===== src/rtl/out_display_pkg.sv =====
// out_display_pkg: shared types, segment codes and the double-dabble nibble adjust
package out_display_pkg;

    typedef enum logic [1:0] {IDLE, CONVERT, COMMIT} state_t;

    typedef logic [1:0] digit_idx_t;

    localparam digit_idx_t DIG_UNITS    = 2'd0;
    localparam digit_idx_t DIG_TENS     = 2'd1;
    localparam digit_idx_t DIG_HUNDREDS = 2'd2;
    localparam digit_idx_t DIG_SIGN     = 2'd3;

    localparam logic [6:0] SEG_BLANK = 7'b0000000;
    localparam logic [6:0] SEG_MINUS = 7'b1000000;

    localparam logic [9:0][6:0] SEG_DIGIT = {
        7'h6F, 7'h7F, 7'h07, 7'h7D, 7'h6D, 7'h66, 7'h4F, 7'h5B, 7'h06, 7'h3F
    };

    function automatic logic [3:0] dd_adjust(input logic [3:0] n);
        return (n >= 4'd5) ? n + 4'd3 : n;
    endfunction

endpackage


===== src/rtl/out_display_seg7_decode.sv =====
// seg7_decode: BCD digit plus blank/minus controls to active-high {g,f,e,d,c,b,a}
import out_display_pkg::*;

module seg7_decode (
    input  logic [3:0] bcd_i,
    input  logic       blank_i,
    input  logic       minus_i,
    output logic [6:0] seg_o
);

    assign seg_o = minus_i ? SEG_MINUS :
                   (blank_i || bcd_i > 4'd9) ? SEG_BLANK : SEG_DIGIT[bcd_i];

endmodule


===== src/rtl/out_display.sv =====
// out_display: binary-to-BCD conversion of the CPU output register and a 4-digit multiplexed display
import out_display_pkg::*;

module out_display #(
    parameter int unsigned REFRESH_DIV = 1024,
    parameter bit          SIGNED_MODE = 1'b0,
    parameter bit          BLANK_LZ    = 1'b1
) (
    input  logic        clk,
    input  logic        rst_n,
    input  logic        out_load,
    input  logic [7:0]  out_value,
    output logic [6:0]  seg,
    output logic [3:0]  digit_en,
    output logic [11:0] bcd,
    output logic        busy
);

    state_t      state_q;
    logic [19:0] sh_q;
    logic [2:0]  step_q;
    logic        sign_cap_q;
    logic        sign_q;
    logic [11:0] bcd_q;
    logic        busy_q;
    logic        pend_v_q;
    logic [7:0]  pend_q;
    logic [15:0] ref_q;
    digit_idx_t  dig_q;
    logic [3:0]  den_q;
    logic [6:0]  seg_q;

    logic [7:0]  src;
    logic        neg;
    logic [7:0]  mag;
    logic        start;
    logic [19:0] adj;
    logic        wrap;
    digit_idx_t  dig_d;
    logic [3:0]  nib;
    logic        blank;
    logic        minus;
    logic [6:0]  seg_d;

    // a load seen during COMMIT is newer than anything pending, so it wins
    always_comb begin
        src   = (state_q == COMMIT && !out_load) ? pend_q : out_value;
        neg   = SIGNED_MODE && src[7];
        mag   = neg ? -src : src;
        start = (state_q == IDLE && out_load) || (state_q == COMMIT && (out_load || pend_v_q));
        adj   = {dd_adjust(sh_q[19:16]), dd_adjust(sh_q[15:12]), dd_adjust(sh_q[11:8]), sh_q[7:0]};
        wrap  = ref_q == 16'(REFRESH_DIV - 1);
        dig_d = wrap ? digit_idx_t'(dig_q + 2'd1) : dig_q;
        nib   = (dig_d == DIG_UNITS) ? bcd_q[3:0] : (dig_d == DIG_TENS) ? bcd_q[7:4] : bcd_q[11:8];
        minus = (dig_d == DIG_SIGN) && sign_q;
        blank = (dig_d == DIG_SIGN)     ? !sign_q :
                (dig_d == DIG_HUNDREDS) ? BLANK_LZ && bcd_q[11:8] == 4'd0 :
                (dig_d == DIG_TENS)     ? BLANK_LZ && bcd_q[11:4] == 8'd0 : 1'b0;
    end

    seg7_decode u_dec (
        .bcd_i   (nib),
        .blank_i (blank),
        .minus_i (minus),
        .seg_o   (seg_d)
    );

    // conversion FSM, pending slot, committed result and display scan
    always_ff @(posedge clk) begin
        if (!rst_n) begin
            state_q    <= IDLE;
            sh_q       <= '0;
            step_q     <= '0;
            sign_cap_q <= 1'b0;
            sign_q     <= 1'b0;
            bcd_q      <= '0;
            busy_q     <= 1'b0;
            pend_v_q   <= 1'b0;
            pend_q     <= '0;
            ref_q      <= '0;
            dig_q      <= DIG_UNITS;
            den_q      <= 4'b0001;
            seg_q      <= SEG_BLANK;
        end else begin
            ref_q <= wrap ? 16'd0 : ref_q + 16'd1;
            dig_q <= dig_d;
            den_q <= 4'b0001 << dig_d;
            seg_q <= seg_d;
            if (start) begin
                state_q    <= CONVERT;
                sh_q       <= {12'd0, mag};
                step_q     <= '0;
                sign_cap_q <= neg;
                busy_q     <= 1'b1;
            end else if (state_q == CONVERT) begin
                sh_q   <= adj << 1;
                step_q <= step_q + 3'd1;
                if (step_q == 3'd7)
                    state_q <= COMMIT;
            end else if (state_q == COMMIT) begin
                state_q <= IDLE;
                busy_q  <= 1'b0;
            end
            if (state_q == COMMIT) begin
                bcd_q    <= sh_q[19:8];
                sign_q   <= sign_cap_q;
                pend_v_q <= 1'b0;
            end else if (state_q != IDLE && out_load) begin
                pend_v_q <= 1'b1;
                pend_q   <= out_value;
            end
        end
    end

    assign seg      = seg_q;
    assign digit_en = den_q;
    assign bcd      = bcd_q;
    assign busy     = busy_q;

endmodule


===== config.mk =====
export PLATFORM = ihp-sg13g2
export DESIGN_NAME = out_display
export DESIGN_NICKNAME = d
export VERILOG_FILES = /design/src/rtl/out_display_pkg.sv /design/src/rtl/out_display_seg7_decode.sv /design/src/rtl/out_display.sv
export SDC_FILE = /design/constraint.sdc
export NUM_CORES = 1
export LEC_CHECK = 0
export BUFFER_PORTS_ARGS = -buffer_cell sg13g2_buf_2
export CORE_MARGIN = 22
export CORE_UTILIZATION = 45
export CTS_CLUSTER_DIAMETER = 60
export DETAILED_ROUTE_END_ITERATION = 16
export PLACE_DENSITY = 0.64
export SYNTH_ARGS = -nofsm -noshare
export SYNTH_HDL_FRONTEND = slang
export SYNTH_SLANG_ARGS = --single-unit

===== constraint.sdc =====
create_clock -name clk -period 4 [get_ports clk]
set_input_delay 0.4 -clock clk [delete_from_list [all_inputs] [get_ports clk]]
set_output_delay 0.4 -clock clk [all_outputs]
set_load 0.01 [all_outputs]

==> results of run 1 <==
sequential cells by signal, summed over array words and instances (netlist names):
name and flops:
pend_q 8, pend_v_q 1, state_q 2, digit_en 4, seg 7, bcd 12, dig_q 2, step_q 3
sh_q 20, ref_q 16, busy 1
how the worst max path moves through the flow:
| stage | start | endpoint | cells past startpoint |
|---|---|---|---|
| floorplan | ref_q[1] | seg[3] | 10 |
| global placement | ref_q[0] | seg[0] | 9 |
| detailed placement | ref_q[0] | seg[0] | 9 |
| CTS | ref_q[0] | seg[0] | 9 |
| global route | ref_q[1] | seg[0] | 9 |
| finish | ref_q[2] | seg[0] | 9 |
logic make-up (layout without fill, tap and decap cells):
group,count (synthesis),count (layout),synth area share (%)
XOR/XNOR,23,23,4.55
AND/OR/NAND/NOR,199,199,23.5
AO/OA/AOI/OAI,85,85,11.4
flip-flops,76,76,50.8
buffers and inverters,47,94,5.17
other,1,76,0.0990
multiplexers,18,18,4.46
tightest hold or removal path, delay by kind of cell:
kind / cells / cell delay [ps]
compound gates: 1 / 50
buf+inv: 1 / 60
simple gates: 1 / 40
metrics by stage:
stage	worst slack, ps	instance area, um^2	util (%)	hold slack (ps)
after CTS	2080	8480	53.5	234
final	2040	8480	53.5	253
after floorplan	2430	7870	-	273
after global placement	2150	8070	50.9	288
after detailed placement	2090	8070	50.9	293
after global routing	1970	8480	53.5	228
layout make-up:
| class | count | share of cell area, % |
|---|---|---|
| inverter | 10 | 0.642 |
| clock inverter | 4 | 0.257 |
| multi-input combinational | 325 | 38.0 |
| timing repair buffer | 63 | 6.12 |
| clock buffer | 17 | 4.62 |
| sequential | 76 | 43.9 |
| tie | 76 | 6.50 |
cell usage after synthesis:
master and count:
dfrbpq_1 76, nor2_1 60, a21oi_1 48, nand2_1 44
buf_1 26, nand3_1 23, nor3_1 19, o21ai_1 19
mux2_1 18, and2_1 15, xor2_1 13, inv_1 10
xnor2_1 10, a22oi_1 9, a221oi_1 8, nand4_1 7
buf_2 6, nor2b_1 5, and4_1 4, buf_4 4
or2_1 4, or4_1 4, or3_1 3, and3_1 2
nand2b_1 2, nor4_1 2, or4_2 2, a21o_1 1
and4_2 1, buf_8 1, nor2_2 1, nor3_2 1
tiehi 1
metal layers:
layer | vias to the layer above | track usage [%] | wire length (um) | part of all wire (%)
Metal1 | 1785 | - | - | -
Metal2 | 1414 | 15.6 | 6790 | 56
Metal3 | 62 | 8.52 | 4980 | 41
Metal4 | 0 | 0 | 291 | 2.4
Metal5 | - | 0 | 0 | 0
power breakdown:
part	switching, mW	internal, mW
logic	0.0432	0.0226
clock network	0.199	0.304
registers	0.00925	1.05
total	0.251	1.38
==> flow_metrics.tcl, run 1 <==
set metrics [dict create \
    path_clk_slew_ps 30 \
    path_class "register to register" \
    vias 3261 \
    skew_ps 5.15 \
    p_per_area_nw_per_um2 192 \
    finalMaxSlewViolations 0 \
    drc 0 \
    track_usage_pct 5.81 \
    dr.pass1.iters 4 \
    hpwl_mm 9.36 \
    ff2ff_path_depth 9 \
    fillers 924 \
    initial_core_util_pct 46.2 \
    yosys.area.top_type "dfrbpq_1" \
    syn_to_final_growth_pct 15.7 \
    clockBufferDepth 2 \
    cts_tree "done" \
    post-cts-setup-buffer-count 0 \
    end_kind "register" \
    start_kind "register" \
    drt_wl_total_mm 12.1 \
    cts_buffers 17 \
    setup_viol 0 \
    grt_start_max_net_pins 17 \
    regToRegSetupSlack_ps 2040 \
    placed_cells 550 \
    core-area_um2 15900 \
    rsz0062_at_grt "false" \
    final_hold_viol_count 0 \
    wl_per_cell_um 21.1 \
    avgSynthCellArea_um2 16.3 \
    max_stage_delay_ps 360 \
    fin_crit_ps 1960 \
    clock-sinks 76 \
    final.setup.tns_ps 0 \
    ff_latch_area_um2 3720 \
    synth.distinct_cells 33 \
    grt_pass1_wl_mm 19.6 \
    p_leak_nw 492 \
    crit_required_ps 4210 \
    antenna_found_initial 0 \
    rows 33 \
    fmax_ghz 0.510 \
    n_antenna_cell 0 \
    min_path_type "input pin to register" \
    cts_resized 0 \
    ys_seq_area_share_pct 50.8 \
    maxCapViolCount 0 \
    finalPower_mw 1.63 \
    htreeDepth 4 \
    ys_warn_count 1 \
    clk_latency_ps 330 \
    critPathTopFamily "simple AND/OR/NAND/NOR gates" \
    regToRegStartpoint "ref_q[2]" \
    whs_endpoint "pend_q[7]" \
    drt-initial-drc-count 139 \
    mostFrequentLayoutCells "dfrbpq_1, tiehi, nor2_1, a21oi_1, nand2_1" \
    crit_chain "and4_1, and4_1, buf_1, a21oi_1, a221oi_1, nand4_1, o21ai_1, nand2_1, a21oi_1" \
    synth_area_leaders "dfrbpq_1, nor2_1, a21oi_1" \
    io_pins 35 \
    violations "fanout limit" \
    overflow 0 \
    nets 580 \
    relSlewSlack_pct 83.9 \
    port-buffer-count 34 \
    max_slew.worst_pin.slew_ps 404 \
    die_h_um 172 \
    hold_buffers 0 \
    synthCells 449 \
    hold_path_depth 3 \
    taps 0 \
    routed_via_density 5.71 \
    cp_slowest_cell "nand4_1" \
    r2r_end "seg[0]" \
    vdd_drop_max_mv 7.88 \
    drv_fanout 1 \
    min_from "out_value[7]" \
    outcome "finished, violations left" \
    final_cells 571 \
    ys_seq_elements 76 \
    drive_gt1_share_pct 9.81 \
    syn_area_um2 7330 \
    grt_pass1_vias 3164 \
    ant_nets 0 \
    arrival_ps 2170 \
    period_share_pct 49.0 \
    multi_input_area_um2 3220 \
    cts-root-buf "buf_4" \
    die-width_um 172 \
    path_buf_inv 1 \
    critPathMaxFanout 8 \
    netlist.area_leader.share_pct 50.8 \
    die-area_um2 29500 \
    finalWeightedCongestion 0.488 \
]
(Power assumes the default switching activity.)
==> run 2, diff against run 1 <==
--- a/config.mk
+++ b/config.mk
@@ -5,12 +5,13 @@
 export SDC_FILE = /design/constraint.sdc
 export NUM_CORES = 1
 export LEC_CHECK = 0
+export ABC_AREA = 1
 export BUFFER_PORTS_ARGS = -buffer_cell sg13g2_buf_2
 export CORE_MARGIN = 22
 export CORE_UTILIZATION = 45
 export CTS_CLUSTER_DIAMETER = 60
 export DETAILED_ROUTE_END_ITERATION = 16
-export PLACE_DENSITY = 0.64
+export PLACE_DENSITY = 0.68
 export SYNTH_ARGS = -nofsm -noshare
 export SYNTH_HDL_FRONTEND = slang
 export SYNTH_SLANG_ARGS = --single-unit
==> constraint.sdc (replaced) <==
create_clock -name clk -period 1.7 [get_ports clk]
set_input_delay 0.17 -clock clk [delete_from_list [all_inputs] [get_ports clk]]
set_output_delay 0.17 -clock clk [all_outputs]
set_load 0.01 [all_outputs]
==> run 2 against run 1 <==
  * The flow still finishes with violations (fanout limit)
  * Flip-flop and latch count did not move
  * Global-route usage barely moved
  * Core utilization rose by 5.0 points
  * Power rose by 130%
  * Critical path type unchanged
  * Largest cell class unchanged
==> flow_metrics.tcl, run 2 <==
set metrics [dict create \
    fin_util_pct 58.5 \
    htreeDepth 4 \
    synth.distinct_cells 23 \
    cts-root-buf "buf_4" \
    regToRegStartpoint "ref_q[0]" \
    relSlewSlack_pct 91.9 \
    min_from "out_value[1]" \
    vdd_drop_max_mv 7.05 \
    path_class "register to register" \
    fin_ws_ps 30.6 \
    track_usage_pct 5.80 \
    die-area_um2 27100 \
    die_h_um 165 \
    dr.pass1.iters 6 \
    ys_seq_elements 76 \
    fin_crit_ps 1670 \
    synth_most_common_cell "dfrbpq_1" \
    taps 0 \
    layout_commonest_cell "tiehi" \
    crit_required_ps 1920 \
    finalMaxSlewViolations 0 \
    ff2ff_path_depth 15 \
    max_slew.worst_pin.slew_ps 204 \
    arrival_ps 1890 \
    port-buffer-count 34 \
    final_hold_viol_count 0 \
    skew_ps 10.3 \
    nets 593 \
    largest-register "sh_q" \
    path_clk_slew_ps 30 \
    die-width_um 165 \
    clk_latency_ps 340 \
    hpwl_mm 8.31 \
    cts_buffers 17 \
    ant_nets 0 \
    maxCapViolCount 0 \
    clock-sinks 76 \
    vias 3129 \
    avgSynthCellArea_um2 15.6 \
    largest_reg_flops 20 \
    drt-initial-drc-count 161 \
    grt_pass1_vias 3107 \
    antenna_found_initial 0 \
    wirelength_metal2_mm 6.38 \
    routed_via_density 5.36 \
    cts_tree "done" \
    r2r_end "seg[6]" \
    routed-wl-metal4_um 312 \
    n_antenna_cell 0 \
    drive_gt1_share_pct 17.6 \
    wl_per_cell_um 19.0 \
    synthTopCellsByCount "dfrbpq_1, a21oi_1, inv_1, nor2_1, o21ai_1" \
    overflow 0 \
    p_per_area_nw_per_um2 465 \
    regToRegSetupSlack_ps 30 \
    dp_slack_ps -63.0 \
    io_pins 35 \
    netlist.area_leader.share_pct 57.0 \
    hold_path_depth 3 \
    clockBufferDepth 2 \
    critPathMaxFanout 5 \
    syn_area_um2 6540 \
    grt_pass1_wl_mm 17.8 \
    max_stage_delay_ps 190 \
    crit_chain "nand2_2, nor3_2, nand4_1, nor3_2, buf_2, nand2_2, nand2b_1, nand2_2, nand2_2, nor2b_2, nor3_2, buf_2, nand3_1, nor2_1, nor2_2" \
    violations "fanout limit" \
    hold_buffers 0 \
    metal3WireLength_mm 4.41 \
    ys_seq_area_share_pct 57.0 \
    core-area_um2 14100 \
    outcome "finished, violations left" \
    drc 0 \
    cp_common_cell "nand2_2" \
    ys_warn_count 1 \
    synthCells 418 \
    synth_area_leaders "dfrbpq_1, a21oi_1, o21ai_1" \
    mostFrequentLayoutCells "tiehi, dfrbpq_1, inv_1, a21oi_1, o21ai_1" \
    grt_start_max_net_pins 17 \
    finalWeightedCongestion 0.470 \
    initial_core_util_pct 46.5 \
    whs_endpoint "pend_q[1]" \
    end_kind "register" \
    setup_viol 0 \
    drv_fanout 1 \
    fmax_ghz 0.599 \
    hold_ws_ps 13.4 \
    start_kind "register" \
    p_leak_nw 400 \
    drt_wl_total_mm 11.1 \
    yosys.area.top_type "dfrbpq_1" \
    period_share_pct 98.2 \
    synthFlopType "dfrbpq_1" \
    syn_to_final_growth_pct 25.8 \
    cp_slowest_cell "dfrbpq_2" \
    rsz0062_at_grt "true" \
    rows 31 \
    min_path_type "input pin to register" \
    fillers 786 \
]
run 2: through the flow:
| stage | instance area, um^2 | std cells | TNS [ps] | total power [mW] |
|---|---|---|---|---|
| 3_5_place_dp | 7520 | 546 | -329 | 2.67 |
| 6_report | 8220 | 584 | 0 | 3.82 |
| 2_1_floorplan | 7080 | 493 | 0 | 2.62 |
| 3_3_place_gp | 7520 | 546 | 0 | 2.67 |
| 4_1_cts | 7990 | 569 | 0 | 3.85 |
| 5_1_grt | 8220 | 584 | -692 | 3.95 |
run 2: kinds of logic (layout without fill, tap and decap cells):
kind of cell / Yosys count / count (layout) / share of synthesized area (%)
compound gates: 119 / 119 / 17.1
xor+xnor: 2 / 2 / 0.444
buf+inv: 72 / 163 / 6.52
flops: 76 / 76 / 57.0
other cells: 1 / 76 / 0.111
simple gates: 148 / 148 / 18.8
run 2: worst max-delay path by stage:
stage               startpoint  endpoint  slack [ps]  depth (start not counted)
detailed placement    ref_q[0]    seg[1]         -60                         15
CTS                   ref_q[0]    seg[1]           8                         16
floorplan             ref_q[0]    seg[5]           1                         15
global route          ref_q[0]    seg[6]        -130                         15
finish                ref_q[0]    seg[6]          30                         15
global placement      ref_q[0]    seg[1]          10                         14
run 2: area by class of cell:
class,count,area (um^2),share of cell area (%)
multi-input combinational,269,2500,30.5
clock buffer,17,392,4.77
inverter,58,325,3.95
timing repair buffer,84,699,8.50
tie,76,552,6.71
sequential,76,3730,45.3
clock inverter,4,21.8,0.265
run 2: power by group:
part / switching (mW) / total (mW) / internal, mW
logic: 0.106 / 0.154 / 0.0488
registers: 0.0211 / 2.50 / 2.48
clock network: 0.451 / 1.17 / 0.716
total: 0.577 / 3.82 / 3.24
run 2: repair_timing:
item	4_1_cts	5_1_grt
gates resized for setup	9	33
endpoints found under the hold margin	0	0
pin swaps	3	14
setup buffers	2	15
endpoints found under the setup margin	8	9
run 2: critical path, delay by kind of cell (launching register included):
kind | cells | cell delay [ps]
simple gates | 13 | 1130
buf+inv | 2 | 240
flops | 1 | 190
run 2: routing by layer:
layer	track usage (%)	vias to the layer above	share of wire [%]
Metal1	-	1719	-
Metal4	0	0	2.8
Metal5	0	-	0
Metal3	8.39	64	40
Metal2	15.7	1346	57
==> run 3, diff against run 2 <==
==> constraint.sdc (replaced) <==
create_clock -name clk -period 1.4 [get_ports clk]
set_input_delay 0.14 -clock clk [delete_from_list [all_inputs] [get_ports clk]]
set_output_delay 0.14 -clock clk [all_outputs]
set_load 0.01 [all_outputs]
==> run 3 against run 2 <==
  * The run ends with fanout limit, setup timing unresolved
  * Count of clock-buffer cells in the layout up 11
  * Largest cell class unchanged
  * Critical path type unchanged
  * Flip-flop and latch count unchanged
  * Fmax fell by 4.8%
  * Die area stayed put
  * Power rose by 26%
  * Register-to-register slack worse by 380 ps
==> flow_metrics.tcl, run 3 (synthesis gave the netlist of run 2 again) <==
set metrics [dict create \
    finalPower_mw 4.80 \
    skew_ps 6.26 \
    layout_commonest_cell "buf_1" \
    grt_pass1_vias 3260 \
    max_stage_delay_ps 190 \
    hpwl_mm 8.53 \
    final_cells 638 \
    fin_util_pct 63.1 \
    ant_nets 0 \
    routed_via_density 5.20 \
    final.setup.tns_ps -3240 \
    place_area_um2 7820 \
    crit_path_end "seg[3]" \
    drv_fanout 1 \
    period_share_pct 125 \
    fin_area_um2 8870 \
    largest_reg_flops 20 \
    crit_start "ref_q[1]" \
    grt_start_max_net_pins 17 \
    r2r_end "seg[3]" \
    mostFrequentLayoutCells "buf_1, tiehi, dfrbpq_1, a21oi_1, inv_1" \
    fin_ws_ps -354 \
    drt_wl_total_mm 11.9 \
    cp_common_cell "nand2_2" \
    overflow 0 \
    max_slew.worst_pin.slew_ps 252 \
    die-width_um 165 \
    min_path_type "input pin to register" \
    track_usage_pct 6.16 \
    routed-wl-metal4_um 443 \
    path_clk_slew_ps 30 \
    cp_slowest_cell "dfrbpq_2" \
    metal3WireLength_mm 4.60 \
    vias 3315 \
    end_kind "register" \
    crit_chain "nand2_2, nor3_2, nand4_1, nor3_2, nand3_1, buf_2, nand2_2, nand2_2, nand2_2, nor2b_1, nor3_2, buf_2, nand3_1, nand2_1, a21oi_1" \
    dr.pass1.iters 4 \
    clockBufferDepth 2 \
    crit_required_ps 1610 \
    regToRegStartpoint "ref_q[1]" \
    n_antenna_cell 0 \
    fin_crit_ps 1750 \
    htreeDepth 4 \
    clock-sinks 76 \
    clk_latency_ps 330 \
    final_hold_viol_count 0 \
    finalWeightedCongestion 0.480 \
    wl_per_cell_um 18.6 \
    drc 0 \
    vdd_drop_max_mv 5.61 \
    setup_viol 23 \
    cts_tree "done" \
    io_pins 35 \
    critPathTopFamily "simple AND/OR/NAND/NOR gates" \
    drt-initial-drc-count 168 \
    placed_cells 583 \
    dp_slack_ps -316 \
    fmax_ghz 0.570 \
    rsz0062_at_grt "true" \
    start_kind "register" \
    initial_core_util_pct 46.5 \
    die_h_um 165 \
    relSlewSlack_pct 89.9 \
    path_class "register to register" \
    die-area_um2 27100 \
    path_buf_inv 2 \
    largest-register "sh_q" \
    finalMaxSlewViolations 0 \
    port-buffer-count 34 \
    antenna_found_initial 0 \
    grt_pass1_wl_mm 19.0 \
    drive_gt1_share_pct 19.0 \
    core-area_um2 14100 \
    cp.depth 15 \
    arrival_ps 1960 \
    hold_ws_ps 29.8 \
    taps 0 \
    outcome "finished, violations left" \
    nets 636 \
    p_per_area_nw_per_um2 542 \
    critPathMaxFanout 5 \
    regToRegSetupSlack_ps -350 \
    rows 31 \
    ff2ff_path_depth 15 \
    cts-root-buf "buf_4" \
    syn_to_final_growth_pct 35.7 \
    cts_buffers 17 \
    violations "fanout limit, setup timing" \
    wirelength_metal2_mm 6.80 \
    maxCapViolCount 0 \
    p_leak_nw 375 \
]
-- run 3: cell count changes in the layout (fill, tap and decap cells not counted), sizes merged --
cell,delta
buf,+47
dlygate4sd3,+7
-- run 3: worst min path at each step --
stage / startpoint / endpoint / slack [ps] / cells past startpoint
2_1_floorplan: ref_q[0] / ref_q[0] / 250 / 1
3_3_place_gp: pend_q[7] / pend_q[7] / 290 / 2
3_5_place_dp: pend_q[7] / pend_q[7] / 290 / 2
4_1_cts: out_load / pend_v_q / 20 / 3
5_1_grt: out_load / pend_v_q / 20 / 3
6_report: out_load / pend_v_q / 30 / 3
-- run 3: metal layers --
layer   track usage, %  part of all wire, %
Metal2            16.8                   57
Metal3            8.82                   39
Metal4               0                  3.7
Metal5               0                    0
-- run 3: worst reg2reg max path, stage by stage (launching register included) --
cell	delay (ps)
dfrbpq_2	190
nand2_2	70
nor3_2	110
nand4_1	180
nor3_2	160
nand3_1	100
buf_2	110
nand2_2	50
nand2_2	90
nand2_2	50
nor2b_1	50
nor3_2	110
buf_2	120
nand3_1	130
nand2_1	60
a21oi_1	60
-- run 3: timing repair --
action / CTS / global route
pin swaps: 7 / 17
hold buffers: 7 / 0
resized for setup: 17 / 43
hold endpoints to repair: 7 / 0
setup endpoints to repair: 12 / 29
setup buffers: 9 / 8
-- run 3: power breakdown --
| group | switching (mW) | internal (mW) |
|---|---|---|
| registers | 0.0256 | 3.01 |
| clock network | 0.596 | 0.957 |
| logic | 0.135 | 0.0781 |
-- run 3: layout make-up --
| class | count | area (um^2) |
|---|---|---|
| inverter | 58 | 334 |
| clock buffer | 28 | 472 |
| timing repair buffer | 127 | 1220 |
| sequential | 76 | 3730 |
| multi-input combinational | 269 | 2540 |
| fill | 729 | 5190 |
| clock inverter | 4 | 21.8 |
| tie | 76 | 552 |
